<file path="config.mk">
export PLATFORM = ihp-sg13g2
export DESIGN_NAME = pipe_interlock_ctrl_flat
export DESIGN_NICKNAME = d
export VERILOG_FILES = /design/src/rtl/simplerisc_pkg.sv /design/src/rtl/pipe_interlock_ctrl_if.sv /design/src/rtl/pipe_interlock_ctrl_sat_counter.sv /design/src/rtl/pipe_interlock_ctrl.sv /design/src/flat_wrapper.sv
export SDC_FILE = /design/constraint.sdc
export NUM_CORES = 1
export LEC_CHECK = 0
export ABC_CLOCK_PERIOD_IN_PS = 1550
export BUFFER_PORTS_ARGS = -buffer_cell sg13g2_buf_2
export CAP_MARGIN = 20
export CORE_ASPECT_RATIO = 0.8
export CORE_MARGIN = 20
export CORE_UTILIZATION = 55
export DETAILED_ROUTE_END_ITERATION = 6
export HOLD_SLACK_MARGIN = 0.03
export PLACE_DENSITY = 0.81
export SETUP_SLACK_MARGIN = 0.1
export SLEW_MARGIN = 15
export SYNTH_ARGS = -nofsm -noshare
export SYNTH_HDL_FRONTEND = slang
export SYNTH_SLANG_ARGS = --single-unit
</file>
<file path="constraint.sdc">
create_clock -name clk -period 1.55 [get_ports clk]
set_input_delay 0.2325 -clock clk [delete_from_list [all_inputs] [get_ports clk]]
set_output_delay 0.2325 -clock clk [all_outputs]
set_load 0.02 [all_outputs]
</file>
<file path="src/rtl/simplerisc_pkg.sv">
// Shared SimpleRISC definitions: instruction constants, opcodes and the
// interlock controller's state type.
package simplerisc_pkg;

    localparam logic [31:0] NOP_INSTR = 32'h6800_0000;

    localparam logic [4:0] OPC_LD   = 5'b01110;
    localparam logic [4:0] OPC_BEQ  = 5'b10000;
    localparam logic [4:0] OPC_BGT  = 5'b10001;
    localparam logic [4:0] OPC_B    = 5'b10010;
    localparam logic [4:0] OPC_CALL = 5'b10011;
    localparam logic [4:0] OPC_RET  = 5'b10100;

    typedef enum logic {
        RUN   = 1'b0,
        STALL = 1'b1
    } ilk_state_t;

    // True for any opcode that can redirect the PC when resolved in EX.
    function automatic logic is_branch_opc(input logic [4:0] opc);
        return (opc == OPC_B)    || (opc == OPC_BEQ) || (opc == OPC_BGT) ||
               (opc == OPC_CALL) || (opc == OPC_RET);
    endfunction

endpackage

</file>
<file path="src/rtl/pipe_interlock_ctrl_if.sv">
// Hazard/branch requests in, pipeline latch controls and perf counters out.
// master = pipeline side driving requests, slave = interlock controller.
interface pipe_interlock_ctrl_if #(
    parameter int CNT_W = 16
);
    logic             add_stall;
    logic             isBranchTaken_E;
    logic             cnt_clr;
    logic             pc_en;
    logic             if_of_en;
    logic             if_of_flush;
    logic             of_ex_bubble;
    logic             stalled;
    logic [CNT_W-1:0] stall_count;
    logic [CNT_W-1:0] flush_count;

    modport master (
        output add_stall, isBranchTaken_E, cnt_clr,
        input  pc_en, if_of_en, if_of_flush, of_ex_bubble, stalled,
               stall_count, flush_count
    );

    modport slave (
        input  add_stall, isBranchTaken_E, cnt_clr,
        output pc_en, if_of_en, if_of_flush, of_ex_bubble, stalled,
               stall_count, flush_count
    );
endinterface

</file>
<file path="src/rtl/pipe_interlock_ctrl_sat_counter.sv">
// Saturating event counter with synchronous clear (clear beats increment).
module sat_counter #(
    parameter int CNT_W = 16
) (
    input  logic             clk,
    input  logic             rst,
    input  logic             inc,
    input  logic             clr,
    output logic [CNT_W-1:0] count
);

    // Count events, stick at all-ones instead of wrapping.
    always_ff @(posedge clk or posedge rst) begin
        if (rst) begin
            count <= '0;
        end else if (clr) begin
            count <= '0;
        end else if (inc && (count != '1)) begin
            count <= count + 1'b1;
        end
    end

endmodule

</file>
<file path="src/rtl/pipe_interlock_ctrl.sv">
// Load-use / taken-branch interlock sequencer for the SimpleRISC pipeline.
// Controls are Mealy so a hazard stalls the front end in the same cycle the
// detector raises it; only the extra bubbles beyond the first need state.
module pipe_interlock_ctrl #(
    parameter int STALL_CYCLES = 1,
    parameter int CNT_W        = 16
) (
    input  logic                 clk,
    input  logic                 rst,
    pipe_interlock_ctrl_if.slave bus
);
    import simplerisc_pkg::*;

    localparam int RW = $clog2(STALL_CYCLES + 1);

    ilk_state_t       state;
    logic [RW-1:0]    remaining;
    logic             pc_en;
    logic             if_of_en;
    logic             if_of_flush;
    logic             of_ex_bubble;
    logic             stall_inc;
    logic             flush_inc;
    logic [CNT_W-1:0] stall_cnt;
    logic [CNT_W-1:0] flush_cnt;

    // Decode controls from state and live requests; a taken branch outranks
    // any stall, and reset forces the free-running defaults.
    always_comb begin
        pc_en        = 1'b1;
        if_of_en     = 1'b1;
        if_of_flush  = 1'b0;
        of_ex_bubble = 1'b0;
        stall_inc    = 1'b0;
        flush_inc    = 1'b0;
        if (!rst) begin
            if (bus.isBranchTaken_E) begin
                if_of_flush  = 1'b1;
                of_ex_bubble = 1'b1;
                flush_inc    = 1'b1;
            end else if ((state == STALL) || bus.add_stall) begin
                pc_en        = 1'b0;
                if_of_en     = 1'b0;
                of_ex_bubble = 1'b1;
                stall_inc    = 1'b1;
            end
        end
    end

    // Track the extra bubble cycles owed after the first one of a hazard.
    always_ff @(posedge clk or posedge rst) begin
        if (rst) begin
            state     <= RUN;
            remaining <= '0;
        end else begin
            case (state)
                RUN: begin
                    if (!bus.isBranchTaken_E && bus.add_stall && (STALL_CYCLES > 1)) begin
                        state     <= STALL;
                        remaining <= RW'(STALL_CYCLES - 1);
                    end
                end
                STALL: begin
                    if (bus.isBranchTaken_E || (remaining == RW'(1))) begin
                        state     <= RUN;
                        remaining <= '0;
                    end else begin
                        remaining <= remaining - 1'b1;
                    end
                end
                default: begin
                    state     <= RUN;
                    remaining <= '0;
                end
            endcase
        end
    end

    sat_counter #(.CNT_W(CNT_W)) u_stall_cnt (
        .clk   (clk),
        .rst   (rst),
        .inc   (stall_inc),
        .clr   (bus.cnt_clr),
        .count (stall_cnt)
    );

    sat_counter #(.CNT_W(CNT_W)) u_flush_cnt (
        .clk   (clk),
        .rst   (rst),
        .inc   (flush_inc),
        .clr   (bus.cnt_clr),
        .count (flush_cnt)
    );

    assign bus.pc_en        = pc_en;
    assign bus.if_of_en     = if_of_en;
    assign bus.if_of_flush  = if_of_flush;
    assign bus.of_ex_bubble = of_ex_bubble;
    assign bus.stalled      = (state == STALL);
    assign bus.stall_count  = stall_cnt;
    assign bus.flush_count  = flush_cnt;

endmodule

</file>
<file path="src/flat_wrapper.sv">
// flat-port wrapper written by rule: the top's interface ports become plain ports
module pipe_interlock_ctrl_flat import simplerisc_pkg::*;
#(
    parameter int STALL_CYCLES = 1,
    parameter int CNT_W        = 16
)
  (clk, rst, bus_add_stall, bus_isBranchTaken_E, bus_cnt_clr, bus_pc_en, bus_if_of_en, bus_if_of_flush, bus_of_ex_bubble, bus_stalled, bus_stall_count, bus_flush_count);
  pipe_interlock_ctrl_if #(.CNT_W(CNT_W)) bus_i ();
  input  logic clk;
  input  logic rst;
  input wire logic [$bits(bus_i.add_stall)-1:0] bus_add_stall;
  input wire logic [$bits(bus_i.isBranchTaken_E)-1:0] bus_isBranchTaken_E;
  input wire logic [$bits(bus_i.cnt_clr)-1:0] bus_cnt_clr;
  output wire logic [$bits(bus_i.pc_en)-1:0] bus_pc_en;
  output wire logic [$bits(bus_i.if_of_en)-1:0] bus_if_of_en;
  output wire logic [$bits(bus_i.if_of_flush)-1:0] bus_if_of_flush;
  output wire logic [$bits(bus_i.of_ex_bubble)-1:0] bus_of_ex_bubble;
  output wire logic [$bits(bus_i.stalled)-1:0] bus_stalled;
  output wire logic [$bits(bus_i.stall_count)-1:0] bus_stall_count;
  output wire logic [$bits(bus_i.flush_count)-1:0] bus_flush_count;
  assign bus_i.add_stall = bus_add_stall;
  assign bus_i.isBranchTaken_E = bus_isBranchTaken_E;
  assign bus_i.cnt_clr = bus_cnt_clr;
  assign bus_pc_en = bus_i.pc_en;
  assign bus_if_of_en = bus_i.if_of_en;
  assign bus_if_of_flush = bus_i.if_of_flush;
  assign bus_of_ex_bubble = bus_i.of_ex_bubble;
  assign bus_stalled = bus_i.stalled;
  assign bus_stall_count = bus_i.stall_count;
  assign bus_flush_count = bus_i.flush_count;
  pipe_interlock_ctrl #(.STALL_CYCLES(STALL_CYCLES), .CNT_W(CNT_W)) u_core (.clk(clk), .rst(rst), .bus(bus_i));
endmodule
</file>
# ---- Word-level counts from Yosys, hierarchy flattened
# Cells that the tools add are included.
dict set report totals {
  elab_cells 32
  register_bits 34
  out_inout_bits 37
}
dict set report op_classes {
  n_reduce_logical 6
  muxes 17
  addsub 3
  eq_ne 2
}
# operator n
set ops {}
lappend ops {{$mux W16} 4}
lappend ops {{$add A16 B1 Y16 const B} 2}
lappend ops {{$ne A16 B16 Y1 const B} 2}
lappend ops {{$mux W1} 13}
lappend ops {{$reduce_bool A2 Y1} 2}
lappend ops {{$logic_and A1 B1 Y1} 2}
lappend ops {{$logic_or A1 B1 Y1} 2}
lappend ops {{$sub A1 B1 Y1 const B} 1}

# ---- Depth between registers and ports, before layout
dict set report depth {
  depth_word 7
  depth_mapped 5
}

# ---- Modules after synthesis
# Synthesis repeated with hierarchy kept, for this count alone.
dict set report unflattened {
  cells_unflattened 208
  area_unflattened_um2 3331.2
}
# mod seq_area_each_um2 n_inst area_per_inst_um2 cells_each
set by_module_without_submodules {}
lappend by_module_without_submodules {sat_counter 783.8 2 1562.2 97}
lappend by_module_without_submodules {pipe_interlock_ctrl 98.0 1 206.8 14}

# ---- Worst setup path before layout
# No wires, ideal clock.
dict set report synth_timing {
  kind {register to register}
  startpoint {reg u_core.u_flush_cnt.count[5]}
  endpoint {reg u_core.u_flush_cnt.count[13]}
  period_less_slack_ns 1.255
  required_ns 1.428
  arrival_time_ns 1.133
  path_slack_ns 0.295
  setup_time_ns 0.122
  path_stages_with_launch 6
  cell_sequence {dfrbpq_1 nand4_1 or4_1 buf_2 nor4_1 mux2_1}
}
dict set report synth_via {
  elab_chain_cells 3
}
# item line_no
set synth_rtl {}
lappend synth_rtl {{start, declared} pipe_interlock_ctrl_sat_counter.sv:9} ;# output logic [CNT_W-1:0] count
lappend synth_rtl {{start signal, assigned} pipe_interlock_ctrl_sat_counter.sv:19} ;# count <= count + 1'b1;
lappend synth_rtl {{$add A16 B1 Y16 or $ne A16 B16 Y1 (tied branches)} {pipe_interlock_ctrl_sat_counter.sv:19, pipe_interlock_ctrl_sat_counter.sv:18}}
lappend synth_rtl {{$mux W16 or $logic_and A1 B1 Y1 (tied branches)} pipe_interlock_ctrl_sat_counter.sv:18} ;# end else if (inc && (count != '1)) begin
lappend synth_rtl {{$mux W16 or $reduce_bool A2 Y1 (tied branches)} -}
# Parallel ways exist; a longest one is shown, timed or not. The select of a mux whose other input is x is not followed.
# A chain may end at the register's enable or synchronous reset.

# ---- Final worst setup path
dict set report layout_timing {
  startpoint {reg u_core.u_flush_cnt.count[2]}
  endpoint {reg u_core.u_flush_cnt.count[13]}
}
# The elaborated chain is that of the path after synthesis.

==> run metrics <==
Rel. slew slack=86.3%; Filler Cell Count=306; static leakage=approximately 140 nW; Distinct cells, synth=28; first-pass GRT wire length=10800 um; Compound-Gate Fraction of Synth Area=between 9 and 10%; Synth Flop Type=dfrbpq_1; final-report setup violation count=0; critical path launch point type=flip-flop; Crit. End Element=flip-flop; Ys Warns=1; WHS=0.172 ns; # IOs=42; Slew @ Worst Pin=0.342 ns; tap cells=0; Hold Crit Depth=2; mux contribution to synthesized area=5.80%; syn avg cell area=between 15 and 20 um^2; drt drc=0; total CTS buffers=9; period utilization=84.8%; P per Cell Area=417 nW/um^2; post-route ant nets=0; depth of the most critical reg-to-reg path=4; core area=between 6000 and 7000 um^2; Place WS=0.216 ns; initial antenna violation count=0; setup ws final=0.235 ns; worst skew pair latency=0.22 ns; largest family of logic cells by synthesized area=simple AND/OR/NAND/NOR gates; post-synthesis register bit count=34; clock sink count=34; Worst EP required=roughly 1.7 ns; number of max-cap violations=0; CTS Hold Buffers Added=0; first drt pass iteration count=4; Fmax=761 MHz; sequential-to-total area share from yosys stat=47.9%; CP arrival=1.42 ns; total wire length=6530 um; initial core utilization=57.8%; Setup CP Type=flip-flop to flip-flop; Setup Buffers After CTS=0; WL/cell=22.9 um; IO buf count=41; post-synthesis xor/xnor area fraction=0%; Overflow after GRT=0; GPL Wtd Cong=0.501; vias in the first global route=approximately 1800; row count=18; H-Tree Depth=3; Root Buffer=buf_4; Final Max Slew Viols=0; DP HPWL=between 5000 and 6000 um; max-fanout violation count=0; die area=~14000 um^2; Cell Area, Synth=3470 um^2; largest net degree at the start of global routing=9; die span in y=111 um; Max IR drop VDD=roughly 4.4 mV; GRT Total Usage=around 6.8%; RSZ-0062 raised after global routing=no; Final Hold Vio Count=0; post-synthesis simple-gate area fraction=between 30 and 40%; initial DRC count=66; n_diodes=0; Syn Inst Count=220; Clk pin slew, worst setup/hold paths=0.04 ns; min cycle time layout=around 1.3 ns; Area Growth Syn to Fin=17.4%; Setup TNS Final=0 ns; Max Clock Skew=0.00407 ns; Crit Path Max Fanout=7; Net count, final=286; via count=~1700; Max clock buf depth=2; share of cells above drive strength 1=21.1%; Via density=6.10; Synth Net Count=225; hold crit path type=primary input to flip-flop; post_cts resized=0; CTS tree=done; Die W=129 um; outcome=finished clean
-- layout make-up --
cell class	instances	area [um^2]	area share [%]
flip-flops and latches	34	1670	40.8
multi-input cells	160	1650	40.4
repair buffers	59	510	12.5
clock buffers	9	131	3.20
inverters	17	92.5	2.27
clock inverters	6	32.7	0.800
-- layout by cell type, fill, tap and decap left out, drive strengths merged --
cell    count
or2         2
nand2b      3
a21o        2
nor4       12
nor2b      10
mux2       11
or3         6
and3        3
inv        23
nand4       9
and4        3
o21ai       9
or4         1
a21oi      19
a221oi      2
nand2      11
a22oi       1
nand3      10
dfrbpq     34
nor2       21
and2        5
buf        68
nor3       20
-- critical path: stages, from the launching register on --
cell and delay [ns]:
dfrbpq_1 0.24, nand4_1 0.25, or4_1 0.34, nor4_1 0.18, mux2_1 0.20
-- Yosys cell counts, drive strengths merged, types with 10 or more instances --
cell type | instances | area share, %
a21oi | 19 | 5.0
dfrbpq | 34 | 48
inv | 17 | 2.7
mux2 | 11 | 5.8
nand2 | 11 | 2.3
nand3 | 10 | 2.6
nor2 | 21 | 4.4
nor2b | 10 | 2.6
nor3 | 20 | 5.4
nor4 | 12 | 4.7
-- power by group --
group	internal, W	switching (W)	total (W)
registers	0.00119	0.00000424	0.00120
clock network	0.000224	0.000217	0.000441
logic	0.0000214	0.0000437	0.0000652
-- per-stage QoR --
step,area [um^2],total power [W],cells,util (%)
6_report,4080,0.00170,285,67.9
5_1_grt,4080,0.00176,285,67.9
4_1_cts,4080,0.00171,285,67.9
3_5_place_dp,3920,0.00128,270,65.2
3_3_place_gp,3920,0.00127,270,65.2
2_1_floorplan,3470,0.00125,220,-
-- registers in the layout, indices dropped and copies added, names as in the netlist --
| signal | flops |
|---|---|
| u_core.u_flush_cnt.count | 16 |
| u_core.u_stall_cnt.count | 16 |
| u_core.bus.stalled | 1 |
| u_core.remaining | 1 |
-- kinds of logic after synthesis --
group,after synthesis
DFF,34
buffers and inverters,26
muxes,11
AOI/OAI and AO/OA,33
and+or+nand+nor,116
-- routing by layer --
metal   share of wire, %  routed length (um)  global-route usage (%)  up-vias
Metal4              0.92                  60                       0        0
Metal5                 0                   0                       0        -
Metal2                50                3280                    15.6      791
Metal3                49                3190                    11.9       12
Metal1                 -                   -                       -      936
-- final timing paths --
kind,from,endpoint,slack [ns]
max,u_core.u_flush_cnt.count[2]$_DFFE_PP0P_,u_core.u_flush_cnt.count[13]$_DFFE_PP0P_,0.24
min,bus_isBranchTaken_E,u_core.bus.stalled$_DFF_PP0_,0.17
max reg2reg,u_core.u_flush_cnt.count[2]$_DFFE_PP0P_,u_core.u_flush_cnt.count[13]$_DFFE_PP0P_,0.24
min reg2reg,u_core.remaining$_DFFE_PP0P_,u_core.bus.stalled$_DFF_PP0_,0.27
max in group asynchronous,rst,u_core.u_stall_cnt.count[7]$_DFFE_PP0P_,0.78
min in group asynchronous,rst,u_core.u_flush_cnt.count[9]$_DFFE_PP0P_,0.37
Note: power is estimated with default switching activity, not from simulation.
